## config.mk

```make
export PLATFORM = asap7
export DESIGN_NAME = stack_seq
export DESIGN_NICKNAME = d
export VERILOG_FILES = /design/src/rtl/stack_seq.sv
export SDC_FILE = /design/constraint.sdc
export NUM_CORES = 1
export LEC_CHECK = 0
export BUFFER_PORTS_ARGS = -buffer_cell BUFx4_ASAP7_75t_R
export CORE_UTILIZATION = 50
export CORNER = BC
export CTS_BUF_LIST = BUFx8_ASAP7_75t_R BUFx16f_ASAP7_75t_R
export DETAILED_ROUTE_END_ITERATION = 10
export GPL_TIMING_DRIVEN = 0
export PLACE_DENSITY = 0.73
export SYNTH_ARGS = -nofsm -noshare
export SYNTH_HDL_FRONTEND = slang
export SYNTH_SLANG_ARGS = --single-unit
```

## constraint.sdc

```tcl
# times in ps, capacitances in fF
create_clock -name clk -period 250 [get_ports clk]
set_input_delay 37.5 -clock clk [delete_from_list [all_inputs] [get_ports clk]]
set_output_delay 37.5 -clock clk [all_outputs]
set_load 2 [all_outputs]
```

## src/rtl/stack_seq.sv

```systemverilog
// 8085 PUSH/POP stack sequencer: owns SP and splits each word into two byte accesses.
// Zero-wait latency start->done is 3 cycles; each mem_ack wait cycle adds one.
module stack_seq #(
  parameter int DATASIZE = 8,
  parameter int ADDRSIZE = 16
) (
  input  logic                  clk,
  input  logic                  rst,
  input  logic                  start,
  input  logic                  stk_op,
  input  logic [2*DATASIZE-1:0] iData,
  output logic [2*DATASIZE-1:0] oData,
  input  logic                  sp_load,
  input  logic [ADDRSIZE-1:0]   iSP,
  output logic [ADDRSIZE-1:0]   oSP,
  output logic                  busy,
  output logic                  done,
  output logic [ADDRSIZE-1:0]   mem_addr,
  output logic [DATASIZE-1:0]   mem_wdata,
  input  logic [DATASIZE-1:0]   mem_rdata,
  output logic                  mem_wr,
  output logic                  mem_rd,
  input  logic                  mem_ack
);

  localparam logic [2:0] S_IDLE    = 3'd0;
  localparam logic [2:0] S_PUSH_HI = 3'd1;
  localparam logic [2:0] S_PUSH_LO = 3'd2;
  localparam logic [2:0] S_POP_LO  = 3'd3;
  localparam logic [2:0] S_POP_HI  = 3'd4;
  localparam logic [2:0] S_FIN     = 3'd5;

  logic [2:0]          r_state;
  logic [DATASIZE-1:0] r_wlo;
  logic [DATASIZE-1:0] r_rlo;

  logic [ADDRSIZE-1:0] w_sp_m1;
  logic [ADDRSIZE-1:0] w_sp_m2;
  logic [ADDRSIZE-1:0] w_sp_p1;
  logic [ADDRSIZE-1:0] w_sp_p2;

  // SP only moves at the final ack, so these offsets stay valid for the whole op.
  assign w_sp_m1 = oSP - ADDRSIZE'(1);
  assign w_sp_m2 = oSP - ADDRSIZE'(2);
  assign w_sp_p1 = oSP + ADDRSIZE'(1);
  assign w_sp_p2 = oSP + ADDRSIZE'(2);

  always_ff @(posedge clk or posedge rst) begin
    if (rst) begin
      r_state   <= S_IDLE;
      r_wlo     <= '0;
      r_rlo     <= '0;
      oSP       <= '0;
      oData     <= '0;
      busy      <= 1'b0;
      done      <= 1'b0;
      mem_addr  <= '0;
      mem_wdata <= '0;
      mem_wr    <= 1'b0;
      mem_rd    <= 1'b0;
    end else begin
      case (r_state)
        S_IDLE: begin
          if (sp_load) begin
            oSP <= iSP;
          end else if (start) begin
            busy  <= 1'b1;
            r_wlo <= iData[DATASIZE-1:0];
            if (stk_op) begin
              r_state  <= S_POP_LO;
              mem_rd   <= 1'b1;
              mem_addr <= oSP;
            end else begin
              r_state   <= S_PUSH_HI;
              mem_wr    <= 1'b1;
              mem_addr  <= w_sp_m1;
              mem_wdata <= iData[2*DATASIZE-1:DATASIZE];
            end
          end
        end
        S_PUSH_HI: begin
          if (mem_ack) begin
            r_state   <= S_PUSH_LO;
            mem_addr  <= w_sp_m2;
            mem_wdata <= r_wlo;
          end
        end
        S_PUSH_LO: begin
          if (mem_ack) begin
            r_state <= S_FIN;
            mem_wr  <= 1'b0;
            busy    <= 1'b0;
            done    <= 1'b1;
            oSP     <= w_sp_m2;
          end
        end
        S_POP_LO: begin
          if (mem_ack) begin
            r_state  <= S_POP_HI;
            r_rlo    <= mem_rdata;
            mem_addr <= w_sp_p1;
          end
        end
        S_POP_HI: begin
          if (mem_ack) begin
            r_state <= S_FIN;
            mem_rd  <= 1'b0;
            busy    <= 1'b0;
            done    <= 1'b1;
            oData   <= {mem_rdata, r_rlo};
            oSP     <= w_sp_p2;
          end
        end
        S_FIN: begin
          r_state <= S_IDLE;
          done    <= 1'b0;
        end
        default: begin
          r_state <= S_IDLE;
          mem_wr  <= 1'b0;
          mem_rd  <= 1'b0;
          busy    <= 1'b0;
          done    <= 1'b0;
        end
      endcase
    end
  end

endmodule

```

==> impl_metrics.tcl, run 1 <==
set metrics [dict create \
    grt_pass1_vias 5818 \
    clockBufferDepth 2 \
    ys_warn_count 1 \
    ys_ff_latch 79 \
    portBuffers 104 \
    async_flop_share 1.00 \
    clkTransAtPathRegs_ps 15 \
    p_leak_nw 53.2 \
    fin_nets 829 \
    post-route-period-util 0.946 \
    fmax_mhz 4230 \
    routed_wl_um 1910 \
    syn_inst 589 \
    dieArea_um2 213 \
    cts-root-buf "BUFx8" \
    reg2regPathDepth 6 \
    fin_crit_ps 237 \
    cts_made_buffers 9 \
    grtUsagem4 0.0370 \
    gr-usage-all-layers 0.111 \
    initial_core_util 0.509 \
    htreeDepth 3 \
    grt_overflow 0 \
    die_y_um 14.6 \
    synth_compound_area_frac 0.273 \
    cp-end-kind "register" \
    worst-slew-pin-transition_ps 142 \
    busiest_layer "M2" \
    hold_viol_final 0 \
    crit_type "register to register" \
    dr.pass1.iters 4 \
    drtIter0Drc 193 \
    worstHoldEndpoint "r_rlo[7]" \
    synth_ff_type "DFFASRHQNx1" \
    wl_m2_um 699 \
    peakVddDrop_uv 7390 \
    r2r_setup_slack_ps 13 \
    tns_ps 0 \
    dp_hpwl_um 1490 \
    die_w_um 14.6 \
    cp.required_ps 279 \
    fin_skew_ps 3.28 \
    synth_comb_area_leader "compound AO/OA/AOI/OAI gates" \
    crit_fanout 10 \
    use_m2 0.270 \
    ios 106 \
    m3_usage 0.209 \
    ctsResizeCount 0 \
    synthXorXnorAreaFrac 0.0409 \
    hp-class "primary input to register" \
    wl_m3_um 875 \
    design.core.area_um2 156 \
    wire_per_inst_um 2.17 \
    synth.avg_cell_area_um2 0.134 \
    gp_congestion 0.581 \
    yosys.area_share.simple 0.219 \
    cts_tree "built" \
    yosysTopAreaCell "DFFASRHQNx1" \
    ys_types 41 \
    clk_latency_ps 43 \
    viasPerCell 7.29 \
    timing.rr.start "r_state[0]" \
    seq_area_frac_synth 0.378 \
    start_kind "register" \
    cap_viol_max_count 0 \
    grt_pass1_wl_um 3010 \
    holdPathStages 2 \
    synth_fa_ha_area_frac 0.00331 \
    min_from "mem_rdata[7]" \
    dr_wl_m4_um 267 \
    postCtsSetupRepairBufs 0 \
    r2r_end "r_rlo[0]" \
    layout_commonest_cell "BUFx4" \
    cp.arrival_ps 266 \
    total_power_mw 3.72 \
    rsz0062_at_grt "false" \
    drv_slew 0 \
    worst_slack_ps 13.4 \
    syn2layout_area_growth_pct 25.2 \
    pre_cts_slack_ps 15.0 \
    grt_max_degree 43 \
    netlist_area_um2 79.2 \
    setup_viol 0 \
    powerDensity_nw_per_um2 37500 \
    drive_gt1_frac 0.378 \
    cts.sinks 79 \
    relSlewSlack 0.556 \
    diodes 0 \
    hold_buffers 0 \
    fp-row-count 46 \
    drc 0 \
    synth_area_leaders "DFFASRHQNx1 (38%), OA21x2 (6.2%), NAND2x1 (6.0%), AO21x1 (4.6%), INVx1 (4.0%)" \
    final_cell_mix "BUFx4 (104), DFFASRHQNx1 (79), TIEHIx1 (79)" \
    yosys.area.top_type_share 0.378 \
    vias 6412 \
    status "finished clean" \
    postRouteAntennaNets 0 \
]
[stage by stage]
stage               cell area, um2  hold slack [ps]  std cells   util
finish                        99.2             13.5        880  0.637
global route                  99.2             11.9        880  0.637
CTS                           99.2             13.0        880  0.637
detailed placement            96.2             39.0        864  0.618
global placement              95.9             38.6        863  0.616
floorplan                     82.6             37.2        667      -
[sequential cells by signal, indices dropped and copies added, names as in the netlist]
signal	count
mem_wdata	8
mem_addr	16
mem_wr	1
r_state	3
busy	1
oSP	16
mem_rd	1
done	1
oData	16
r_rlo	8
r_wlo	8
[layout make-up]
cell class | instances | area [um2]
Clock inverter | 7 | 1.37
Inverter | 72 | 3.16
Sequential cell | 79 | 29.9
Multi-Input combinational cell | 394 | 42.4
Clock buffer | 9 | 1.57
Tap cell | 92 | 2.68
Buffer | 43 | 3.62
Timing Repair Buffer | 105 | 10.9
Tie cell | 79 | 3.46
Fill cell | 870 | 56.4
[layer usage]
| layer | share of wire | vias up |
|---|---|---|
| M6 | 0 | 0 |
| M7 | 0 | - |
| M1 | - | 2365 |
| M5 | 0.035 | 0 |
| M4 | 0.14 | 92 |
| M3 | 0.46 | 537 |
| M2 | 0.37 | 3418 |
[logic make-up (layout without fill, tap and decap cells)]
group	count (synthesis)	after routing
xor+xnor	20	20
other cells	1	79
buf+inv	115	236
simple gates	187	187
flops	79	79
compound gates	185	185
fa+ha+maj	2	2
[cells in the mapped netlist, types with 12 or more instances]
master	instances
AOI21x1	15
BUFx2	30
NOR2x1	16
OR3x1	20
AND3x1	25
AO21x1	42
INVx1	72
NAND2x1	54
OA21x2	48
AND2x2	22
DFFASRHQNx1	79
XNOR2x2	18
OR2x2	16
AND4x1	12
AO32x1	17
[how the worst max path moves through the flow]
stage,end,from,slack [ps]
final,r_rlo[0],r_state[0],13
after global routing,r_rlo[0],r_state[0],4
after CTS,r_rlo[7],r_state[0],13
after detailed placement,r_rlo[7],r_state[0],15
after global placement,oSP[8],rst,10
after floorplan,r_rlo[0],r_state[0],39
[report_power, final]
part,switching (mW),internal (mW),leakage [nW],total (mW)
clock,0.208,0.187,1.96,0.394
combinational,1.15,1.17,41.8,2.32
sequential,0.170,0.833,9.50,1.00
total,1.53,2.19,53.2,3.72
[worst max-delay path, stage by stage (launching register included)]
cell,delay [ps]
DFFASRHQNx1,58
INVx1,33
AND3x1,39
NAND2x1,30
BUFx2,33
NAND2x1,11
OA21x2,16
Power figures use the tool's default switching activity.
==> inputs of run 2 (changes only) <==
PLACE_DENSITY = not set   (was 0.73)
PLACE_DENSITY_LB_ADDON = 0.12   (was not set)
SLEW_MARGIN = 25   (was not set)
==> run 2 against run 1 <==
Clock skew shrank 0.14 ps. Register-to-register slack lost 6 ps. Sequential share of layout area barely moved. Critical path depth did not move. Die area stayed put. Final cell count grew 0.11%. Sequential power barely moved. Highest routed layer unchanged. Clock power is 2% lower. Combinational power hardly changed.
==> impl_metrics.tcl, run 2 (same netlist as run 1, synthesis figures left out) <==
set metrics [dict create \
    reg_top3 "mem_addr: 16 flops, oData: 16 flops, oSP: 16 flops" \
    fin_nets 830 \
    postRouteAntennaNets 0 \
    vias 6590 \
    initial_core_util 0.509 \
    crit_path_top_delay_cell "DFFASRHQNx1" \
    setup_viol 0 \
    routed_wl_um 1970 \
    grt_max_degree 33 \
    hp-class "primary input to register" \
    cts-root-buf "BUFx8" \
    ios 106 \
    cap_viol_max_count 0 \
    syn2layout_area_growth_pct 25.1 \
    cts.sinks 79 \
    fp-row-count 46 \
    status "finished clean" \
    clockBufferDepth 2 \
    gp_congestion 0.586 \
    postCtsSetupRepairBufs 0 \
    p_leak_nw 53.5 \
    drive_gt1_frac 0.378 \
    powerDensity_nw_per_um2 37600 \
    design.core.area_um2 156 \
    timing.hold.ws_ps 14.4 \
    start_kind "register" \
    die_y_um 14.6 \
    drv_slew 0 \
    cts_made_buffers 9 \
    dp_hpwl_um 1500 \
    hold_viol_final 0 \
    portBuffers 104 \
    cp.required_ps 278 \
    drc 0 \
    relSlewSlack 0.734 \
    pre_cts_slack_ps 13.3 \
    post-route-period-util 0.970 \
    dieArea_um2 213 \
    drtIter0Drc 188 \
    cts_tree "built" \
    diodes 0 \
    gr-usage-all-layers 0.113 \
    crit_family "simple AND/OR/NAND/NOR gates" \
    total_power_mw 3.72 \
    clk_latency_ps 42 \
    crit_path_cell_trace "INVx1 > AND3x1 > NAND2x1 > BUFx2 > NAND2x1 > OA21x2" \
    fin_skew_ps 3.14 \
    die_w_um 14.6 \
    crit_type "register to register" \
    cp-end-kind "register" \
    hold_buffers 0 \
    ctsResizeCount 0 \
    clkTransAtPathRegs_ps 15 \
    peakVddDrop_uv 7660 \
    cp.arrival_ps 271 \
    fin_util 0.636 \
    worst_slack_ps 7.42 \
    crit_fanout 10 \
    crit_top_cell "NAND2x1" \
    grt_pass1_vias 5829 \
    viasPerCell 7.48 \
    final_cell_mix "BUFx4 (104), DFFASRHQNx1 (79), TIEHIx1 (79)" \
    grt_overflow 0 \
    grt_pass1_wl_um 3040 \
    slowest_delay_ps 58 \
    layout_commonest_cell "BUFx4" \
    worst-slew-pin-transition_ps 85.1 \
    fmax_mhz 4120 \
    htreeDepth 3 \
    dr.pass1.iters 4 \
    rsz0062_at_grt "false" \
    tns_ps 0 \
    fin_crit_ps 243 \
    wire_per_inst_um 2.23 \
    path_buf_inv 2 \
]
## run 2: layout make-up
| cell class | instances | area, um2 |
|---|---|---|
| fillers | 862 | 56.6 |
| repair buffers | 106 | 11.3 |
| plain buffers | 43 | 3.62 |
| multi-input cells | 394 | 42.4 |
| clock inverters | 6 | 0.729 |
| tie cells | 79 | 3.46 |
| inverters | 72 | 3.16 |
| flip-flops and latches | 79 | 29.9 |
| well taps | 92 | 2.68 |
| clock buffers | 10 | 1.75 |
## run 2: per-layer routing
layer	wire length, um	track usage
M6	0	0
M3	912	0.215
M4	300	0.0385
M7	0	0
M2	671	0.266
M5	81	0.0360
## run 2: power by group
group	internal [mW]	leakage [nW]	switching [mW]
clock network	0.196	1.91	0.192
registers	0.833	9.50	0.173
logic	1.17	42.1	1.16
## run 2: path summary, 6_finish.rpt
kind                         startpoint  cells past startpoint  slack, ps            to
min in group asynchronous           rst                      2         17          busy
hold reg to reg            mem_addr[12]                      1         39  mem_addr[12]
setup reg to reg             r_state[0]                      6          7      r_rlo[0]
max in group asynchronous           rst                      3        174        oSP[8]
setup / recovery             r_state[0]                      6          7      r_rlo[0]
hold / removal             mem_rdata[4]                      2         14      r_rlo[4]
## run 2: through the flow
stage | cells | instance area (um2)
floorplan | 667 | 82.6
global placement | 863 | 95.9
detailed placement | 865 | 96.5
CTS | 881 | 99.0
global route | 881 | 99.0
finish | 881 | 99.0
==> inputs of run 3 (changes only) <==
MAX_ROUTING_LAYER = M5   (was not set)
PLACE_DENSITY = 0.74   (was not set)
PLACE_DENSITY_LB_ADDON = not set   (was 0.12)
REMOVE_ABC_BUFFERS = 1   (was not set)
==> run 3 against run 2 <==
Register-to-register slack barely moved. Clock skew is 1.9 ps higher. Combinational power fell by 5%. Die area unchanged. First-iteration DRC count is 20% lower.
==> impl_metrics.tcl, run 3 (same netlist as run 1, synthesis figures left out) <==
set metrics [dict create \
    dp_hpwl_um 1390 \
    crit_fanout 14 \
    routed_wl_um 1990 \
    pre_cts_slack_ps -71.9 \
    cts_made_buffers 9 \
    grt_pass1_wl_um 3060 \
    multi_input_area_um2 42.6 \
    ios 106 \
    final_cell_mix "BUFx4 (105), DFFASRHQNx1 (79), TIEHIx1 (79)" \
    htreeDepth 3 \
    cap_viol_max_count 0 \
    timing.rr.start "oSP[6]" \
    design.core.area_um2 156 \
    relSlewSlack 0.626 \
    start_kind "register" \
    syn2layout_area_growth_pct 22.8 \
    placed_cells 824 \
    fin_crit_ps 243 \
    dr.pass1.iters 4 \
    status "finished clean" \
    postRouteAntennaNets 0 \
    seq_area_um2 29.9 \
    viasPerCell 7.63 \
    gp_congestion 0.639 \
    portBuffers 105 \
    crit_top_cell "AND4x1" \
    hp-class "primary input to async pin" \
    sequentialPowerShare 0.298 \
    clockBufferDepth 2 \
    fin_util 0.625 \
    r2r_setup_slack_ps 7 \
    cp-end-kind "register" \
    die_w_um 14.6 \
    drv_slew 0 \
    cp.required_ps 277 \
    hold_buffers 0 \
    post_layout_nonfiller_instances 856 \
    p_int_mw 2.16 \
    crit_path_top_delay_cell "DFFASRHQNx1" \
    reg2regPathDepth 5 \
    powerDensity_nw_per_um2 37700 \
    p_leak_nw 52.1 \
    p_comb_frac 0.605 \
    grt_overflow 0 \
    cts_tree "built" \
    die_y_um 14.6 \
    fin_skew_ps 4.99 \
    drc 0 \
    cts.sinks 79 \
    diodes 0 \
    cts-root-buf "BUFx8" \
    worst-slew-pin-transition_ps 120 \
    clkTransAtPathRegs_ps 13 \
    timing.hold.ws_ps 13.8 \
    fin_nets 807 \
    cp.arrival_ps 269 \
    post-route-period-util 0.971 \
    final.fill_count 813 \
    hold_viol_final 0 \
    dieArea_um2 213 \
    grt_pass1_vias 5923 \
    initial_core_util 0.509 \
    power_switching_mw 1.51 \
    vias 6530 \
    total_power_mw 3.66 \
    clockPowerShare 0.098 \
    rsz0062_at_grt "false" \
    swShare 0.411 \
    wire_per_inst_um 2.32 \
    worst_slack_ps 7.25 \
    layout_commonest_cell "BUFx4" \
    crit_type "register to register" \
    setup_viol 0 \
    slowest_delay_ps 77 \
    crit_path_cell_trace "AND4x1 > AND4x1 > XNOR2x2 > AO32x1 > AO221x1" \
    r2r_end "oSP[12]" \
    gr-usage-all-layers 0.148 \
    peakVddDrop_uv 7870 \
    drive_gt1_frac 0.363 \
    fp-row-count 46 \
    drtIter0Drc 150 \
    reg_top3 "mem_addr: 16 flops, oData: 16 flops, oSP: 16 flops" \
    fmax_mhz 4120 \
    grt_max_degree 24 \
    clk_latency_ps 44 \
]
[run 3: final cells by class]
class	instances	area share
tie	79	0.0355
timing repair buffer	125	0.137
tap	92	0.0276
multi-input combinational	395	0.439
inverter	72	0.0327
sequential	79	0.308
clock inverter	5	0.00435
clock buffer	9	0.0162
[run 3: metrics by stage]
stage	setup TNS [ps]	area [um2]
after floorplan	-272	79.0
after global routing	0	97.2
after detailed placement	-1738	93.3
after global placement	-1709	92.4
final	0	97.2
after CTS	0	96.5
[run 3: how the worst max path moves through the flow]
stage / from / end / cells past startpoint
detailed placement: r_state[1] / r_rlo[5] / 5
global route: oSP[6] / oSP[12] / 5
CTS: oSP[1] / oSP[10] / 5
finish: oSP[6] / oSP[12] / 5
global placement: r_state[1] / r_rlo[6] / 5
floorplan: r_state[2] / mem_addr[4] / 5
[run 3: routing by layer]
| layer | track usage | up-vias | routed length [um] |
|---|---|---|---|
| M1 | - | 2322 | - |
| M2 | 0.259 | 3538 | 688 |
| M3 | 0.227 | 577 | 975 |
| M4 | 0.0286 | 93 | 231 |
| M5 | 0.0431 | 0 | 95 |
| M6 | - | 0 | 0 |
| M7 | - | - | 0 |
[run 3: critical path, delay by kind of cell (launching register included)]
family                    cells  cell delay (ps)
DFF                           1               77
xor gates and xnor gates      1               25
and+or+nand+nor               2               85
AOI/OAI and AO/OA             2               38
[run 3: power groups by stage]
| stage | combinational [mW] | sequential, mW | clock [mW] |
|---|---|---|---|
| 2_1_floorplan | 1.53 | 1.12 | 0 |
| 3_3_place_gp | 2.02 | 1.16 | 0 |
| 3_5_place_dp | 2.05 | 1.16 | 0 |
| 4_1_cts | 2.14 | 1.11 | 0.361 |
| 5_1_grt | 2.30 | 1.10 | 0.374 |
| 6_report | 2.22 | 1.09 | 0.358 |
[run 3: repair_timing]
item,CTS,global route
gates cloned,1,0
setup endpoints to repair,55,2
gates resized for setup,4,0
endpoints found under the hold margin,0,0
setup buffers,10,7
pin swaps,1,0
